### src/rtl/quiz_pkg.sv
// quiz_pkg: shared types for the quiz show host controller.
//   state_t  : host FSM states (CLEAR, ARMED, ANSWER)
//   NONE/PUPIL/HIGH/PROF : winner encoding driven on the winner port
package quiz_pkg;

  typedef enum logic [1:0] {
    CLEAR  = 2'd0,
    ARMED  = 2'd1,
    ANSWER = 2'd2
  } state_t;

  localparam logic [1:0] NONE  = 2'd0;
  localparam logic [1:0] PUPIL = 2'd1;
  localparam logic [1:0] HIGH  = 2'd2;
  localparam logic [1:0] PROF  = 2'd3;

endpackage

### src/rtl/quiz_answer_timer.sv
// quiz_answer_timer: loadable down-counter for the answer window.
//   clk, rst : clock, asynchronous active-high reset
//   load     : start a new window of TIMEOUT_CYCLES cycles
//   run      : window continues past this cycle (decrement)
//   expire   : last cycle of the window is in progress
//   active   : registered, high while a window is running
// Dropping both load and run ends the window immediately, so active
// tracks the controller's ANSWER state exactly.
module quiz_answer_timer #(
  parameter int unsigned TIMEOUT_CYCLES = 1000
) (
  input  logic clk,
  input  logic rst,
  input  logic load,
  input  logic run,
  output logic expire,
  output logic active
);

  localparam int unsigned CW = $clog2(TIMEOUT_CYCLES + 1);

  logic [CW-1:0] cnt;

  always_ff @(posedge clk or posedge rst) begin
    if (rst) begin
      cnt    <= '0;
      active <= 1'b0;
    end else if (load) begin
      cnt    <= CW'(TIMEOUT_CYCLES);
      active <= 1'b1;
    end else if (run) begin
      cnt    <= cnt - CW'(1);
      active <= 1'b1;
    end else begin
      cnt    <= '0;
      active <= 1'b0;
    end
  end

  assign expire = active && (cnt == CW'(1));

endmodule

### src/rtl/quiz_host_controller.sv
// quiz_host_controller: host side of the quiz buzzer system.
// Watches the lockout judge lamps, runs a timed answer window, applies the
// host's correct/wrong judgement to per-group scores and pulses X5 to re-arm.
//   clk, rst        : clock, asynchronous active-high reset
//   Y0, Y1, Y2      : lamps (pupils, high school, professors)
//   ok_btn, bad_btn : host judgement buttons (synchronous, debounced)
//   new_game        : clear all scores and re-arm
//   X5              : clear line to the lockout judge
//   winner          : 0 none, 1 pupils, 2 high school, 3 professors
//   timer_active    : answer window running
//   timeout         : one-cycle pulse on window expiry
//   score0..score2  : saturating group scores
// Build option: define QUIZ_PENALTY_EN to make wrong answers and timeouts
// decrement the winner's score (saturating at 0).
module quiz_host_controller #(
  parameter int unsigned TIMEOUT_CYCLES = 1000,
  parameter int unsigned CLEAR_CYCLES   = 2,
  parameter int unsigned SCORE_W        = 4
) (
  input  logic               clk,
  input  logic               rst,
  input  logic               Y0,
  input  logic               Y1,
  input  logic               Y2,
  input  logic               ok_btn,
  input  logic               bad_btn,
  input  logic               new_game,
  output logic               X5,
  output logic [1:0]         winner,
  output logic               timer_active,
  output logic               timeout,
  output logic [SCORE_W-1:0] score0,
  output logic [SCORE_W-1:0] score1,
  output logic [SCORE_W-1:0] score2
);

  import quiz_pkg::*;

  localparam int unsigned CCW = $clog2(CLEAR_CYCLES + 1);

  state_t         state;
  logic [CCW-1:0] clr_cnt;
  logic           ok_q, bad_q;
  logic           in_ans, ok_e, bad_e, judge_ok, judge_bad;
  logic           win_lamp, drop, expire, leave, run, load, tmo;

  quiz_answer_timer #(.TIMEOUT_CYCLES(TIMEOUT_CYCLES)) u_timer (
    .clk    (clk),
    .rst    (rst),
    .load   (load),
    .run    (run),
    .expire (expire),
    .active (timer_active)
  );

  // Exit priority in ANSWER: new_game > single judgement edge > lamp drop
  // > expiry. Simultaneous ok/bad edges cancel and are not a judgement.
  always_comb begin
    in_ans    = (state == ANSWER);
    ok_e      = ok_btn & ~ok_q;
    bad_e     = bad_btn & ~bad_q;
    judge_ok  = in_ans & ok_e & ~bad_e;
    judge_bad = in_ans & bad_e & ~ok_e;
    case (winner)
      PUPIL:   win_lamp = Y0;
      HIGH:    win_lamp = Y1;
      PROF:    win_lamp = Y2;
      default: win_lamp = 1'b0;
    endcase
    drop  = in_ans & ~win_lamp & ~judge_ok & ~judge_bad;
    tmo   = in_ans & expire & ~new_game & ~judge_ok & ~judge_bad & ~drop;
    leave = in_ans & (new_game | judge_ok | judge_bad | drop | expire);
    run   = in_ans & ~leave;
    load  = (state == ARMED) & (Y0 | Y1 | Y2) & ~new_game;
  end

  always_ff @(posedge clk or posedge rst) begin
    if (rst) begin
      state   <= CLEAR;
      clr_cnt <= '0;
      X5      <= 1'b1;
      winner  <= NONE;
      timeout <= 1'b0;
      ok_q    <= 1'b0;
      bad_q   <= 1'b0;
    end else begin
      timeout <= 1'b0;
      // Edge history is held at 0 outside ANSWER so a button already held
      // on entry counts as an edge in the first ANSWER cycle.
      ok_q    <= in_ans & ok_btn;
      bad_q   <= in_ans & bad_btn;
      if (new_game) begin
        state   <= CLEAR;
        clr_cnt <= '0;
        X5      <= 1'b1;
      end else begin
        case (state)
          CLEAR: begin
            if (clr_cnt == CCW'(CLEAR_CYCLES - 1)) begin
              state   <= ARMED;
              clr_cnt <= '0;
              X5      <= 1'b0;
              winner  <= NONE;
            end else begin
              clr_cnt <= clr_cnt + CCW'(1);
            end
          end
          ARMED: begin
            if (Y0 | Y1 | Y2) begin
              state  <= ANSWER;
              winner <= Y0 ? PUPIL : (Y1 ? HIGH : PROF);
            end
          end
          ANSWER: begin
            if (leave) begin
              state   <= CLEAR;
              clr_cnt <= '0;
              X5      <= 1'b1;
              timeout <= tmo;
            end
          end
          default: state <= CLEAR;
        endcase
      end
    end
  end

  always_ff @(posedge clk or posedge rst) begin
    if (rst) begin
      score0 <= '0;
      score1 <= '0;
      score2 <= '0;
    end else if (new_game) begin
      score0 <= '0;
      score1 <= '0;
      score2 <= '0;
    end else if (judge_ok) begin
      case (winner)
        PUPIL:   if (score0 != '1) score0 <= score0 + 1'b1;
        HIGH:    if (score1 != '1) score1 <= score1 + 1'b1;
        PROF:    if (score2 != '1) score2 <= score2 + 1'b1;
        default: ;
      endcase
`ifdef QUIZ_PENALTY_EN
    end else if (judge_bad | tmo) begin
      case (winner)
        PUPIL:   if (score0 != '0) score0 <= score0 - 1'b1;
        HIGH:    if (score1 != '0) score1 <= score1 - 1'b1;
        PROF:    if (score2 != '0) score2 <= score2 - 1'b1;
        default: ;
      endcase
`endif
    end
  end

endmodule

### config.mk
export PLATFORM = ihp-sg13g2
export DESIGN_NAME = quiz_host_controller
export DESIGN_NICKNAME = d
export VERILOG_FILES = /design/src/rtl/quiz_pkg.sv /design/src/rtl/quiz_answer_timer.sv /design/src/rtl/quiz_host_controller.sv
export SDC_FILE = /design/constraint.sdc
export NUM_CORES = 1
export LEC_CHECK = 0
export BUFFER_PORTS_ARGS = -buffer_cell sg13g2_buf_2
export CORE_MARGIN = 20
export CORE_UTILIZATION = 55
export CTS_CLUSTER_DIAMETER = 80
export DETAILED_ROUTE_END_ITERATION = 16
export GPL_ROUTABILITY_DRIVEN = 0
export PLACE_DENSITY = 0.79
export SYNTH_ARGS = -nofsm -noshare
export SYNTH_HDL_FRONTEND = slang
export SYNTH_SLANG_ARGS = --single-unit
### constraint.sdc
create_clock -name clk -period 1.6 [get_ports clk]
set_input_delay 0.32 -clock clk [delete_from_list [all_inputs] [get_ports clk]]
set_output_delay 0.32 -clock clk [all_outputs]
set_load 0.03 [all_outputs]
### ihp-sg13g2_excerpts/config.mk
# Excerpt of ihp-sg13g2/config.mk
# The design's config.mk overrides what is set with ?=.
export DONT_USE_CELLS += \
sg13g2_lgcp_1 \
sg13g2_sighold \
sg13g2_slgcp_1 \
sg13g2_dfrbp_2
export CORE_MARGIN ?= 17.5
export PLACE_DENSITY ?= 0.65
export MIN_ROUTING_LAYER    ?= Metal2
export MAX_ROUTING_LAYER    ?= Metal5
### ihp-sg13g2_excerpts/tech.lef
# Excerpt of ihp-sg13g2/lef/sg13g2_tech.lef
LAYER Metal1
  TYPE ROUTING ;
  DIRECTION HORIZONTAL ;
  PITCH 0.42 ;
  WIDTH 0.16 ;
END Metal1
LAYER Metal2
  TYPE ROUTING ;
  DIRECTION VERTICAL ;
  PITCH 0.48 ;
  WIDTH 0.20 ;
END Metal2
LAYER Metal3
  TYPE ROUTING ;
  DIRECTION HORIZONTAL ;
  PITCH 0.42 ;
  WIDTH 0.20 ;
END Metal3
LAYER Metal4
  TYPE ROUTING ;
  DIRECTION VERTICAL ;
  PITCH 0.48 ;
  WIDTH 0.20 ;
END Metal4
LAYER Metal5
  TYPE ROUTING ;
  DIRECTION HORIZONTAL ;
  PITCH 0.42 ;
  WIDTH 0.20 ;
END Metal5
# Excerpt of ihp-sg13g2/lef/sg13g2_stdcell.lef
SITE CoreSite
  CLASS CORE ;
  SIZE 0.48 BY 3.78 ;
END CoreSite
### ihp-sg13g2_excerpts/setRC.tcl
# Excerpt of ihp-sg13g2/setRC.tcl
# Resistance in kohm and capacitance in pF, per um of wire. Final timing uses extracted values instead.
set_layer_rc -layer Metal2 -resistance 2.53519E-03 -capacitance 1.69121E-04
set_layer_rc -layer Metal3 -resistance 1.54329E-03 -capacitance 1.82832E-04
set_layer_rc -layer Metal4 -resistance 6.31424E-04 -capacitance 1.66454E-04
set_layer_rc -layer Metal5 -resistance 6.84051E-04 -capacitance 8.57431E-05
set_wire_rc -signal -resistance 2.07259E-03 -capacitance 1.73072E-04
set_wire_rc -clock -resistance 2.48603E-03 -capacitance 1.44812E-04
### ihp-sg13g2_excerpts/cells.lib
/* Excerpt of the cell library that the flow read, with its values unchanged. Cells: for some kinds
   of gate, the type with the most total area after synthesis of run 1. Some cells of the worst
   setup path after layout of run 1 are included. Some of that path's arcs have their delay table,
   with only the index points near the path's slews and loads. Where several tables fit an arc's
   edges, the slowest sets its delay; tables that set no delay on this path are left out. Other
   cells, attributes and tables are omitted. */
/* ihp-sg13g2/lib/sg13g2_stdcell_typ_1p20V_25C.lib */
library (sg13g2_stdcell_typ_1p20V_25C) {
  delay_model : table_lookup;
  capacitive_load_unit (1,pf);
  leakage_power_unit : "1pW";
  time_unit : "1ns";
  voltage_unit : "1V";
  nom_temperature : 25;
  nom_voltage : 1.2;
  operating_conditions (sg13g2_stdcell_typ_1p20V_25C) {
    process : 1;
    temperature : 25;
    voltage : 1.2;
  }
  lu_table_template (TIMING_DELAY_7x7ds1) {
    variable_1 : input_net_transition;
    variable_2 : total_output_net_capacitance;
  }
  cell (sg13g2_dfrbpq_1) {
    area : 48.9888;
    cell_leakage_power : 510.516;
    pin (Q) {
      direction : "output";
      function : "IQ";
      timing () {
        related_pin : "CLK";
        timing_sense : non_unate;
        timing_type : rising_edge;
        cell_rise (TIMING_DELAY_7x7ds1) {
          index_1 ("0.0186, 0.0966");
          index_2 ("0.001, 0.0234");
          values ( \
            "0.156312, 0.221556", \
            "0.193883, 0.259702" \
          );
        }
      }
    }
    pin (CLK) {
      direction : "input";
      capacitance : 0.00276968;
      rise_capacitance : 0.00296935;
      fall_capacitance : 0.00253673;
    }
    pin (D) {
      direction : "input";
      capacitance : 0.00141962;
      rise_capacitance : 0.00140953;
      fall_capacitance : 0.00142972;
    }
    pin (RESET_B) {
      direction : "input";
      capacitance : 0.00508666;
      rise_capacitance : 0.00509659;
      fall_capacitance : 0.00507838;
    }
    ff (IQ,IQN) {
      clear : "RESET_B'";
      clocked_on : "CLK";
      next_state : "D";
    }
  }
  cell (sg13g2_nand4_1) {
    area : 10.8864;
    pin (Y) {
      direction : "output";
      function : "!(A*B*C*D)";
      timing () {
        related_pin : "B";
        timing_sense : negative_unate;
        timing_type : combinational;
        cell_fall (TIMING_DELAY_7x7ds1) {
          index_1 ("0.0186, 0.0966, 0.174");
          index_2 ("0.0234, 0.039, 0.0648");
          values ( \
            "0.249198, 0.371532, 0.573904", \
            "0.281225, 0.404159, 0.607289", \
            "0.311595, 0.435433, 0.638403" \
          );
        }
      }
    }
    pin (A) {
      direction : "input";
      capacitance : 0.00287103;
      rise_capacitance : 0.00290247;
      fall_capacitance : 0.00283958;
    }
    pin (B) {
      direction : "input";
      capacitance : 0.00301034;
      rise_capacitance : 0.00310698;
      fall_capacitance : 0.00291369;
    }
    pin (C) {
      direction : "input";
      capacitance : 0.00302907;
      rise_capacitance : 0.00313842;
      fall_capacitance : 0.00291972;
    }
    pin (D) {
      direction : "input";
      capacitance : 0.00299934;
      rise_capacitance : 0.00312127;
      fall_capacitance : 0.00287742;
    }
  }
  cell (sg13g2_nor2_1) {
    area : 7.2576;
    cell_leakage_power : 82.9235;
    pin (Y) {
      direction : "output";
      function : "!(A+B)";
    }
    pin (A) {
      direction : "input";
      capacitance : 0.00304068;
      rise_capacitance : 0.00301218;
      fall_capacitance : 0.00306918;
    }
    pin (B) {
      direction : "input";
      capacitance : 0.00291906;
      rise_capacitance : 0.00299277;
      fall_capacitance : 0.00284534;
    }
  }
  cell (sg13g2_nor4_1) {
    area : 10.8864;
    pin (Y) {
      direction : "output";
      function : "!(A+B+C+D)";
      timing () {
        related_pin : "C";
        timing_sense : negative_unate;
        timing_type : combinational;
        cell_rise (TIMING_DELAY_7x7ds1) {
          index_1 ("0.0966, 0.174, 0.3294");
          index_2 ("0.001, 0.0234, 0.039");
          values ( \
            "0.121566, 0.390387, 0.574334", \
            "0.138547, 0.414868, 0.598958", \
            "0.163263, 0.464243, 0.65016" \
          );
        }
      }
    }
    pin (A) {
      direction : "input";
      capacitance : 0.00298675;
      rise_capacitance : 0.0029524;
      fall_capacitance : 0.00302109;
    }
    pin (B) {
      direction : "input";
      capacitance : 0.003003;
      rise_capacitance : 0.00299387;
      fall_capacitance : 0.00301212;
    }
    pin (C) {
      direction : "input";
      capacitance : 0.00297233;
      rise_capacitance : 0.00298617;
      fall_capacitance : 0.00295848;
    }
    pin (D) {
      direction : "input";
      capacitance : 0.00283259;
      rise_capacitance : 0.00292446;
      fall_capacitance : 0.00274073;
    }
  }
  cell (sg13g2_xnor2_1) {
    area : 14.5152;
    cell_leakage_power : 194.767;
    pin (Y) {
      direction : "output";
      function : "!(A^B)";
      timing () {
        related_pin : "B";
        timing_sense : positive_unate;
        timing_type : combinational;
        when : "A";
        cell_rise (TIMING_DELAY_7x7ds1) {
          index_1 ("0.174, 0.3294");
          index_2 ("0.001, 0.0234");
          values ( \
            "0.121679, 0.190904", \
            "0.151833, 0.223555" \
          );
        }
      }
    }
    pin (A) {
      direction : "input";
      capacitance : 0.00562179;
      rise_capacitance : 0.00565498;
      fall_capacitance : 0.0055886;
    }
    pin (B) {
      direction : "input";
      capacitance : 0.00508831;
      rise_capacitance : 0.00510961;
      fall_capacitance : 0.00506701;
    }
  }
}
=== The excerpt's cells in the synthesized netlist of run 1 ===
{| class="wikitable"
|+ Cells by type
! library cell !! number !! area (sq um)
|-
| dfrbpq_1 || 33 || 1616.6
|-
| xnor2_1 || 13 || 188.7
|-
| nor2_1 || 20 || 145.2
|-
| nand4_1 || 2 || 21.8
|-
| nor4_1 || 1 || 10.9
|-
| other types (26) || 92 || 927.1
|-
| total || 161 || 2910.3
|}

=== Cell delays on the worst setup path of the routed design of run 1 ===
With extracted wires. A load is pins plus wire; the timer also models wire resistance, so a delay can differ from the table's value at that load.

* Path kind: register to register
* Launch clock arrival: 0.2195 ns

{| class="wikitable"
|+ Arcs
! library cell !! timing arc !! edge in and out !! wire delay to the input (ns) !! input transition (ns) !! fanout !! load (pF) !! cell delay (ns)
|-
| dfrbpq_1 || CLK->Q || rise->rise || 0.0000 || 0.0414 || 5 || 0.0210 || 0.2255
|-
| nor2b_2 || B_N->Y || rise->rise || 0.0000 || 0.0923 || 5 || 0.0229 || 0.1792
|-
| nand4_1 || B->Y || rise->fall || 0.0003 || 0.1185 || 6 || 0.0260 || 0.3102
|-
| nor4_1 || C->Y || fall->rise || 0.0002 || 0.3091 || 1 || 0.0074 || 0.2455
|-
| xnor2_1 || B->Y || rise->rise || 0.0001 || 0.2066 || 1 || 0.0040 || 0.1375
|-
| nor2_1 || B->Y || rise->fall || 0.0000 || 0.0925 || 1 || 0.0027 || 0.0477
|}

* Arrival: 1.3657 ns
* Required time: 1.7017 ns
* Setup slack: 0.3360 ns

==> metrics.md, run 1 <==
| Metric | Value |
|---|---|
| Most frequent standard cell in the layout excluding fill and tap cells | sg13g2_dfrbpq_1 |
| End point of the critical path | score1[2] |
| Vias in the first global route | 1281 |
| Worst Tran Pin Value | 0.309 ns |
| DR DRC count | 0 |
| GRT Overall Usage | 5.62% |
| Total number of vias | 1224 |
| Worst slew margin | 87.7% |
| Largest area contributor in the netlist | sg13g2_dfrbpq_1 |
| Capturing element type of the critical path | register |
| Worst IR drop on VDD | 2.11 mV |
| Width of the chip | 113 um |
| Worst r2r dst | score1[2] |
| Power dissipated by switching net loads | 305 uW |
| Number of library cell types mapped by synthesis | 31 |
| Number of CTS-inserted buffers | 9 |
| Final-report max-slew violation count | 0 |
| Combinational share of power | 8.0% |
| Routed len/inst | 22.5 um |
| Post-Syn Area per Cell | 18.1 um^2 |
| Detail-routed via count per cell | 5.88 |
| Number of cells traversed by the worst register-to-register path | 5 |
| Area grow syn2layout | 13.5% |
| Clk Latency, worst-skew pair | 0.22 ns |
| Min Clock Period, post-route | 1.26 ns |
| Sink Count | 33 |
| Arrival time at the worst endpoint | 1.37 ns |
| Cell count after synthesis | 161 |
| Critical path launch point | state[1] |
| Total number of nets in the final design | 211 |
| Routed wire length | 4680 um |
| Yosys Warn Count | 1 |
| Number of optimization iterations in the first detailed-route pass | 4 |
| Status | finished, final reports clean |
| Hold-fix buffers at CTS | 0 |
| Placed standard-cell area | 0.00313 mm^2 |
| Setup-failing EPs final | 0 |
| Number of max-fanout violations in the final report | 0 |
| Clock Pin Slew Worst Setup and Hold Paths | 0.04 ns |
| Sequential fraction of design power | 67.5% |
| Total grt overflow | 0 |
| Cell area after layout | 0.00330 mm^2 |
| Effective utilization at floorplan | 59.0% |
| Maximum net fanout on the critical path | 6 |
| Final total power | 1.74 mW |
| Element type at the critical path start | register |
| Initial DRC Count | 65 |
| Area share of the largest cell type after synthesis | 55.5% |
| Estimated wirelength of the detail-placed design | 3580 um |
| Number of register bits inferred by synthesis | 33 |
| First-pass GRT wire length | 7680 um |
| Post_cts resized | 0 |
| Data required time of the worst path | 1.70 ns |
| Antenna violations before repair | 0 |
| Detail Route Antenna Nets | 0 |
| Dominant cells by area after synthesis | sg13g2_dfrbpq_1 56%, sg13g2_xnor2_1 6.5%, sg13g2_nor2_1 5.0% |
| Most used cells in the layout excluding fill and tap cells | 33 x sg13g2_dfrbpq_1, 25 x sg13g2_buf_2, 20 x sg13g2_nor2_1 |
| Clock tree from TritonCTS | done |
| Critical path start-end classification | register to register |
| Worst-case clock skew | 0.00427 ns |
| Post-synthesis net count | 169 |
| Share of post-route cells with drive strength above 1 | 18.8% |
| Synth Cell Area | 0.00291 mm^2 |
| Core region area | 0.00493 mm^2 |
| Launch point of the worst reg-to-reg path | state[1] |
| Path type of the worst min-delay path | primary input to register |
| IO Pins | 25 |
| Part of the Yosys area used for sequential elements | 55.5% |
| Setup Buffers After CTS | 0 |
| Buffer cell driving the clock tree root | sg13g2_buf_4 |
| Max-capacitance violation count | 0 |
| Overall die area | 0.0127 mm^2 |
| Cell Pwr Density | 526 mW/mm^2 |
| Standby leakage power | 119 nW |
| Hold Worst Slack | 0.253 ns |
| Number of tapcells | 0 |
| Antenna diode instance count | 0 |
| Clock tree buffer depth | 2 |
| Share of the cycle needed by the critical path after routing | 79.0% |
| Total number of placement rows | 18 |
| Worst setup slack before clock tree synthesis | 0.238 ns |
| Clock H-tree levels | 3 |
| Number of port buffers | 24 |
| Internal power component | 1.43 mW |
| Final worst slack | 0.336 ns |
| Share of power burned in the clock network | 24.5% |
| Net switching share of the total power | 17.6% |
| Max frequency | 791 MHz |
| R2R Setup Slk | 0.34 ns |
| Count of endpoints failing hold in the final timing report | 0 |
| Unrepaired setup endpoints after global routing | false |
| Setup TNS | 0 ns |
| Die H | 113 um |
| Largest net degree at the start of global routing | 9 |
[state kept, by name, summed over array words and instances (netlist names)]
register	cells
winner	2
bad_q	1
state	2
score1	4
X5	1
timeout	1
ok_q	1
clr_cnt	2
score2	4
u_timer.active	1
u_timer.cnt	10
score0	4
[per-stage QoR]
stage / util, % / instances
floorplan: - / 161
global placement: 63.5 / 192
detailed placement: 63.5 / 192
CTS: 67.0 / 208
global route: 67.0 / 208
finish: 67.0 / 208
[logic make-up (layout without fill, tap and decap cells)]
logic type             after synthesis  in the layout  synth area share, %
AND/OR/NAND/NOR                     71             71                 22.4
flip-flops                          33             33                 55.5
AO/OA/AOI/OAI                       24             24                 7.67
XOR/XNOR                            16             16                 7.98
buffers and inverters               14             61                 4.49
multiplexers                         3              3                 1.87
[worst max-delay path: stages (launching register included)]
cell and delay (ns):
sg13g2_dfrbpq_1 0.23, sg13g2_nor2b_2 0.18, sg13g2_nand4_1 0.31, sg13g2_nor4_1 0.25
sg13g2_xnor2_1 0.14, sg13g2_nor2_1 0.05
[power groups by stage]
stage	sequential (mW)	combinational, mW	clock, mW
after CTS	1.17	0.141	0.431
after floorplan	1.19	0.0972	0
final	1.17	0.139	0.425
after detailed placement	1.18	0.140	0
after global routing	1.17	0.154	0.477
after global placement	1.18	0.135	0
[worst min-delay path by stage]
stage | start | slack [ns] | to | cells after the start
after floorplan | clr_cnt[1] | 0.25 | clr_cnt[1] | 2
after global placement | clr_cnt[1] | 0.26 | clr_cnt[1] | 2
after detailed placement | clr_cnt[1] | 0.29 | clr_cnt[1] | 2
after CTS | ok_btn | 0.25 | ok_q | 2
after global routing | ok_btn | 0.23 | ok_q | 2
final | ok_btn | 0.25 | ok_q | 2
[area by class of cell]
type                            instances  area [um^2]
Sequential cell                        33         1620
Timing Repair Buffer                   35          299
Inverter                               10         54.4
Multi-Input combinational cell        114         1160
Clock buffer                            9          131
Clock inverter                          7         38.1
Fill cell                             235         1630
[layer usage]
metal	routed length [um]	up-vias	track usage (%)
Metal1	-	652	-
Metal3	2030	19	8.59
Metal4	112	0	0
Metal2	2530	553	14.7
Metal5	0	-	0
[cells in the mapped netlist]
library cell / count
sg13g2_a21o_1: 1
sg13g2_a21oi_1: 7
sg13g2_a22oi_1: 1
sg13g2_and2_1: 6
sg13g2_and3_1: 1
sg13g2_buf_1: 1
sg13g2_buf_16: 1
sg13g2_buf_2: 1
sg13g2_dfrbpq_1: 33
sg13g2_dlygate4sd2_1: 1
sg13g2_inv_1: 10
sg13g2_mux2_1: 3
sg13g2_nand2_1: 8
sg13g2_nand2b_1: 4
sg13g2_nand2b_2: 1
sg13g2_nand3_1: 3
sg13g2_nand3b_1: 1
sg13g2_nand4_1: 2
sg13g2_nor2_1: 20
sg13g2_nor2b_1: 4
sg13g2_nor2b_2: 2
sg13g2_nor3_1: 9
sg13g2_nor3_2: 1
sg13g2_nor4_1: 1
sg13g2_nor4_2: 1
sg13g2_o21ai_1: 15
sg13g2_or2_1: 4
sg13g2_or3_1: 1
sg13g2_or4_1: 2
sg13g2_xnor2_1: 13
sg13g2_xor2_1: 3
Note: power is estimated with default switching activity, not from simulation.
==> run 2: changes to the inputs <==
Clock period 1.6 ns to 1.3 ns, I/O delays scaled along.
==> run 2 against run 1 <==
Against the previous run: sequential power grew 23%; routed wire length shrank 0.30%; cell count grew 0.48%; utilization grew 0.15 points; global-route usage shrank 0.14 points; design area grew 0.22%; clock-buffer cell count is the same; non-clock buffer count grew 1; largest power group unchanged; combinational power grew 26%.
==> metrics.md, run 2 (synthesis results as in run 1) <==
| Metric | Value |
|---|---|
| Status | finished, final reports clean |
| Antenna violations before repair | 0 (unchanged) |
| Min Clock Period, post-route | 1.20 ns (-0.0606 ns) |
| Clock Pin Slew Worst Setup and Hold Paths | 0.04 ns (about the same) |
| DR DRC count | 0 (unchanged) |
| Standby leakage power | 121 nW (+1.4%) |
| Arrival time at the worst endpoint | 1.29 ns (-0.08 ns) |
| Seq. cell area | 0.00162 mm^2 (unchanged) |
| DRT Metal2 WL | 2550 um (+0.59%) |
| Detail-routed via count per cell | 5.77 (-1.9%) |
| Width of the chip | 113 um (unchanged) |
| Total grt overflow | 0 (unchanged) |
| Die H | 113 um (unchanged) |
| Number of optimization iterations in the first detailed-route pass | 4 (unchanged) |
| Clk Latency, worst-skew pair | 0.21 ns (about the same) |
| Maximum net fanout on the critical path | 8 (+2) |
| Clock H-tree levels | 3 (unchanged) |
| Routed len/inst | 22.3 um (-0.78%) |
| Delay of the slowest cell on the worst path | 0.21 ns (-0.10 ns) |
| Sink Count | 33 (unchanged) |
| Number of tapcells | 0 (unchanged) |
| Buffer cell driving the clock tree root | sg13g2_buf_4 |
| Vias in the first global route | 1269 (-0.94%) |
| Routed length on Metal4 | 105 um (-6.3%) |
| Capturing element type of the critical path | register |
| Detail Route Antenna Nets | 0 (unchanged) |
| Setup-failing EPs final | 0 (unchanged) |
| Final-report max-slew violation count | 0 (unchanged) |
| Cell at the slowest stage of the critical path | sg13g2_dfrbpq_1 |
| Core region area | 0.00493 mm^2 (unchanged) |
| Hold-fix buffers at CTS | 0 (unchanged) |
| Number of flip-flops under the largest register name | 10 (unchanged) |
| Antenna diode instance count | 0 (unchanged) |
| Most used cells in the layout excluding fill and tap cells | 33 x sg13g2_dfrbpq_1, 25 x sg13g2_buf_2, 20 x sg13g2_nor2_1 |
| First-pass GRT wire length | 7680 um (unchanged) |
| Initial DRC Count | 71 (+9.2%) |
| Estimated wirelength of the detail-placed design | 3550 um (-0.96%) |
| Critical path start-end classification | register to register |
| Share of the cycle needed by the critical path after routing | 92.6% (+14 points) |
| Post_cts resized | 0 (unchanged) |
| Path type of the worst min-delay path | primary input to register |
| Routed wire length | 4660 um (-0.30%) |
| Worst-case clock skew | 0.00723 ns (+0.00297 ns) |
| Number of CTS-inserted buffers | 9 (unchanged) |
| Total number of nets in the final design | 212 (+0.47%) |
| Overall die area | 0.0127 mm^2 (unchanged) |
| Clock tree from TritonCTS | done |
| Setup Buffers After CTS | 0 (unchanged) |
| Number of port buffers | 24 (unchanged) |
| Most frequent standard cell in the layout excluding fill and tap cells | sg13g2_dfrbpq_1 |
| Element type at the critical path start | register |
| Number of filler instances in the final layout | 230 (-2.1%) |
| Wire length on Metal3 | 2010 um (-1.1%) |
| Util after Layout | 67.1% (+0.15 points) |
| Effective utilization at floorplan | 59.0% (unchanged) |
| Largest Register | u_timer.cnt |
| Worst Tran Pin Value | 0.233 ns (-0.0759 ns) |
| IO Pins | 25 (unchanged) |
| Cell-by-cell trace of the critical path | or3_1 > or4_1 > nor4_2 > nand2b_2 > buf_1 > o21ai_1 |
| Number of max-fanout violations in the final report | 0 (unchanged) |
| Count of endpoints failing hold in the final timing report | 0 (unchanged) |
| Max frequency | 831 MHz (+5.0%) |
| Setup TNS | 0 ns (unchanged) |
| Area taken by multi-input logic gates | 0.00116 mm^2 (unchanged) |
| Worst slew margin | 90.7% (+3.0 points) |
| Worst IR drop on VDD | 4.51 mV (+110%) |
| Largest net degree at the start of global routing | 9 (unchanged) |
| Area grow syn2layout | 13.7% |
| Unrepaired setup endpoints after global routing | false |
| GRT Overall Usage | 5.48% (-0.14 points) |
| Total number of vias | 1206 (-1.5%) |
| Max-capacitance violation count | 0 (unchanged) |
| Cell Pwr Density | 646 mW/mm^2 (+23%) |
| Total number of placement rows | 18 (unchanged) |
| Data required time of the worst path | 1.39 ns (-0.31 ns) |
| Clock tree buffer depth | 2 (unchanged) |
| Share of post-route cells with drive strength above 1 | 18.7% (-0.090 points) |
## run 2: routing by layer
metal   vias up  global-route usage (%)  part of all wire [%]
Metal1      652                       -                     -
Metal2      537                    14.1                    55
Metal3       17                    8.51                    43
Metal4        0                  0.0771                   2.3
Metal5        -                       0                     0
## run 2: path summary, 6_finish.rpt
kind	start	end	slack, ns	cells past startpoint
max in group asynchronous	rst	ok_q	0.59	4
min in group asynchronous	rst	state[1]	0.38	2
setup reg to reg	u_timer.cnt[4]	u_timer.cnt[7]	0.1	6
setup / recovery	u_timer.cnt[4]	u_timer.cnt[7]	0.1	6
hold / removal	bad_btn	bad_q	0.20	2
hold reg to reg	clr_cnt[1]	clr_cnt[1]	0.27	2
## run 2: layout make-up
| cell class | instances | share of cell area (%) |
|---|---|---|
| Sequential cell | 33 | 48.8 |
| Multi-Input combinational cell | 114 | 35.1 |
| Timing Repair Buffer | 36 | 9.27 |
| Clock buffer | 9 | 3.95 |
| Inverter | 10 | 1.64 |
| Clock inverter | 7 | 1.15 |
## run 2: report_power, final
| part | internal, mW | switching, mW |
|---|---|---|
| combinational | 0.0725 | 0.102 |
| sequential | 1.42 | 0.0217 |
| clock | 0.270 | 0.254 |
| total | 1.76 | 0.378 |
## run 2: critical path, delay by kind of cell, from the launching register on
| family | cells | cell delay, ns |
|---|---|---|
| buffers and inverters | 1 | 0.17 |
| DFF | 1 | 0.21 |
| and+or+nand+nor | 4 | 0.61 |
| AOI/OAI and AO/OA | 1 | 0.09 |
## run 2: metrics by stage
step | hold WS [ns] | setup WS [ns] | instances | power [mW] | instance area, um^2
floorplan | 0.249 | 0.185 | 161 | 1.59 | 2910
global placement | 0.259 | 0.130 | 193 | 1.62 | 3140
detailed placement | 0.265 | 0.104 | 193 | 1.63 | 3140
CTS | 0.193 | 0.111 | 209 | 2.15 | 3310
global route | 0.182 | 0.0176 | 209 | 2.21 | 3310
finish | 0.203 | 0.0966 | 209 | 2.14 | 3310
==> run 3: changes to the inputs <==
Settings changed: CELL_PAD_IN_SITES_DETAIL_PLACEMENT from default to 1, CELL_PAD_IN_SITES_GLOBAL_PLACEMENT from default to 1, CORE_UTILIZATION 55 to 45, PLACE_DENSITY 0.79 to 0.76.
==> run 3 against run 2 <==
Against the previous run: clock skew down 0.0042 ns; sequential power about the same; first-iteration DRC count down 21%; largest power group unchanged; die area up 14%; critical endpoint is now score1[2]; flip-flop and latch count unchanged; combinational power about the same.
==> metrics.md, run 3 (synthesis results as in run 1) <==
| Metric | Value |
|---|---|
| Status | finished, final reports clean |
| Most used cells in the layout excluding fill and tap cells | 33 x sg13g2_dfrbpq_1, 25 x sg13g2_buf_2, 20 x sg13g2_nor2_1 |
| Share of power burned in the clock network | 24.6% (about the same) |
| End point of the critical path | score1[2] |
| Clock tree buffer depth | 2 (unchanged) |
| Effective utilization at floorplan | 48.0% (-11 points) |
| Number of max-fanout violations in the final report | 0 (unchanged) |
| Final-report max-slew violation count | 0 (unchanged) |
| Net switching share of the total power | 18.0% (+0.31 points) |
| Clock Pin Slew Worst Setup and Hold Paths | 0.04 ns (about the same) |
| Path type of the worst min-delay path | primary input to register |
| Worst-case clock skew | 0.00301 ns (-0.00422 ns) |
| DR DRC count | 0 (unchanged) |
| Routed len/inst | 24.9 um (+12%) |
| Cell Pwr Density | 644 mW/mm^2 (-0.30%) |
| Number of CTS-inserted buffers | 9 (unchanged) |
| Antenna violations before repair | 0 (unchanged) |
| Unrepaired setup endpoints after global routing | false |
| Share of the cycle needed by the critical path after routing | 92.2% (-0.38 points) |
| Largest net degree at the start of global routing | 9 (unchanged) |
| Max-capacitance violation count | 0 (unchanged) |
| Number of filler instances in the final layout | 422 (+83%) |
| Worst r2r dst | score1[2] |
| Element type at the critical path start | register |
| Number of port buffers | 24 (unchanged) |
| Antenna diode instance count | 0 (unchanged) |
| Buffer cell driving the clock tree root | sg13g2_buf_4 |
| Width of the chip | 120 um (+6.8%) |
| Critical path launch point | state[1] |
| Share of post-route cells with drive strength above 1 | 18.4% (-0.26 points) |
| Routed wire length | 5290 um (+13%) |
| R2R Setup Slk | 0.10 ns (about the same) |
| Cell-by-cell trace of the critical path | nor2b_2 > nand4_1 > buf_1 > nor4_1 > xnor2_1 > nor2_1 |
| Sink Count | 33 (unchanged) |
| Number of tapcells | 0 (unchanged) |
| Count of endpoints failing hold in the final timing report | 0 (unchanged) |
| Clk Latency, worst-skew pair | 0.22 ns (about the same) |
| Capturing element type of the critical path | register |
| Vias in the first global route | 1341 (+5.7%) |
| Total number of placement rows | 20 (+2) |
| Critical path start-end classification | register to register |
| Max frequency | 834 MHz (+0.41%) |
| Most frequent standard cell in the layout excluding fill and tap cells | sg13g2_dfrbpq_1 |
| Worst Tran Pin Value | 0.245 ns (+0.0120 ns) |
| Detail Route Antenna Nets | 0 (unchanged) |
| Launch point of the worst reg-to-reg path | state[1] |
| Internal power component | 1.76 mW (about the same) |
| IO Pins | 25 (unchanged) |
| Delay of the slowest cell on the worst path | 0.23 ns (+0.02 ns) |
| Largest Register | u_timer.cnt |
| Maximum net fanout on the critical path | 6 (-2) |
| Combinational share of power | 8.1% (about the same) |
| Area grow syn2layout | 14.5% |
| Total number of vias | 1238 (+2.7%) |
| Die H | 120 um (+6.8%) |
| Setup-failing EPs final | 0 (unchanged) |
| Cell at the slowest stage of the critical path | sg13g2_dfrbpq_1 |
| Worst slew margin | 90.2% (-0.48 points) |
| Clock H-tree levels | 3 (unchanged) |
| Detail-routed via count per cell | 5.84 (+1.2%) |
| Hold-fix buffers at CTS | 0 (unchanged) |
| Arrival time at the worst endpoint | 1.31 ns (+0.02 ns) |
| Overall die area | 0.0145 mm^2 (+14%) |
| Core region area | 0.00606 mm^2 (+23%) |
| Setup TNS | 0 ns (unchanged) |
| Initial DRC Count | 56 (-21%) |
| Min Clock Period, post-route | 1.20 ns (-0.00491 ns) |
| Data required time of the worst path | 1.41 ns (+0.02 ns) |
| Power dissipated by switching net loads | 386 uW (+2.1%) |
| Estimated wirelength of the detail-placed design | 4060 um (+14%) |
| Number of cells traversed by the worst register-to-register path | 6 (unchanged) |
| Sequential fraction of design power | 67.3% (about the same) |
| Total number of nets in the final design | 215 (+1.4%) |
| GRT Overall Usage | 5.49% (+0.0062 points) |
| First-pass GRT wire length | 8600 um (+12%) |
| Number of flip-flops under the largest register name | 10 (unchanged) |
| Number of optimization iterations in the first detailed-route pass | 4 (unchanged) |
| Clock tree from TritonCTS | done |
| Cell area after layout | 0.00333 mm^2 (+0.66%) |
| Total grt overflow | 0 (unchanged) |
| Placed standard-cell area | 0.00315 mm^2 (+0.17%) |
| Standby leakage power | 162 nW (+34%) |
| Worst IR drop on VDD | 3.93 mV (-13%) |
run 3: metrics by stage:
step	cells	power [mW]	worst slack, ns	utilization, %	hold WS, ns
2_1_floorplan	161	1.59	0.185	-	0.249
3_3_place_gp	194	1.63	0.121	51.9	0.266
3_5_place_dp	194	1.64	0.0231	51.9	0.273
4_1_cts	210	2.16	0.0495	54.7	0.189
5_1_grt	212	2.22	0.00177	55.0	0.185
6_report	212	2.15	0.102	55.0	0.197
run 3: final cells by class:
type | count | area (um^2) | share of cell area (%)
sequential | 33 | 1620 | 48.5
clock inverter | 7 | 38.1 | 1.14
clock buffer | 9 | 131 | 3.92
inverter | 10 | 54.4 | 1.63
timing repair buffer | 39 | 328 | 9.86
multi-input combinational | 114 | 1160 | 34.9
run 3: power groups by stage:
stage | sequential, mW | combinational [mW] | clock (mW)
3_3_place_gp | 1.46 | 0.168 | 0
3_5_place_dp | 1.46 | 0.176 | 0
2_1_floorplan | 1.47 | 0.120 | 0
4_1_cts | 1.44 | 0.177 | 0.540
5_1_grt | 1.45 | 0.193 | 0.577
6_report | 1.44 | 0.175 | 0.528
run 3: how the worst min path moves through the flow:
stage | start | cells after the start | slack, ns | endpoint
final | bad_btn | 2 | 0.20 | bad_q
after global routing | bad_btn | 2 | 0.19 | bad_q
after CTS | bad_btn | 2 | 0.19 | bad_q
after detailed placement | clr_cnt[1] | 2 | 0.27 | clr_cnt[1]
after global placement | clr_cnt[1] | 2 | 0.27 | clr_cnt[1]
after floorplan | clr_cnt[1] | 2 | 0.25 | clr_cnt[1]
run 3: per-layer routing:
metal   track usage, %  routed length, um  up-vias
Metal2            14.1               2810      569
Metal1               -                  -      658
Metal5               0                  0        -
Metal3            8.56               2390       11
Metal4               0                 84        0
run 3: critical path, delay by kind of cell (launching register included):
kind / cells / cell delay (ns)
AND/OR/NAND/NOR: 4 / 0.57
flip-flops: 1 / 0.23
buffers and inverters: 1 / 0.16
XOR/XNOR: 1 / 0.13
run 3: repair_timing:
item,CTS,global route
gates resized for setup,0,0
setup endpoints to repair,0,1
setup buffers,0,2
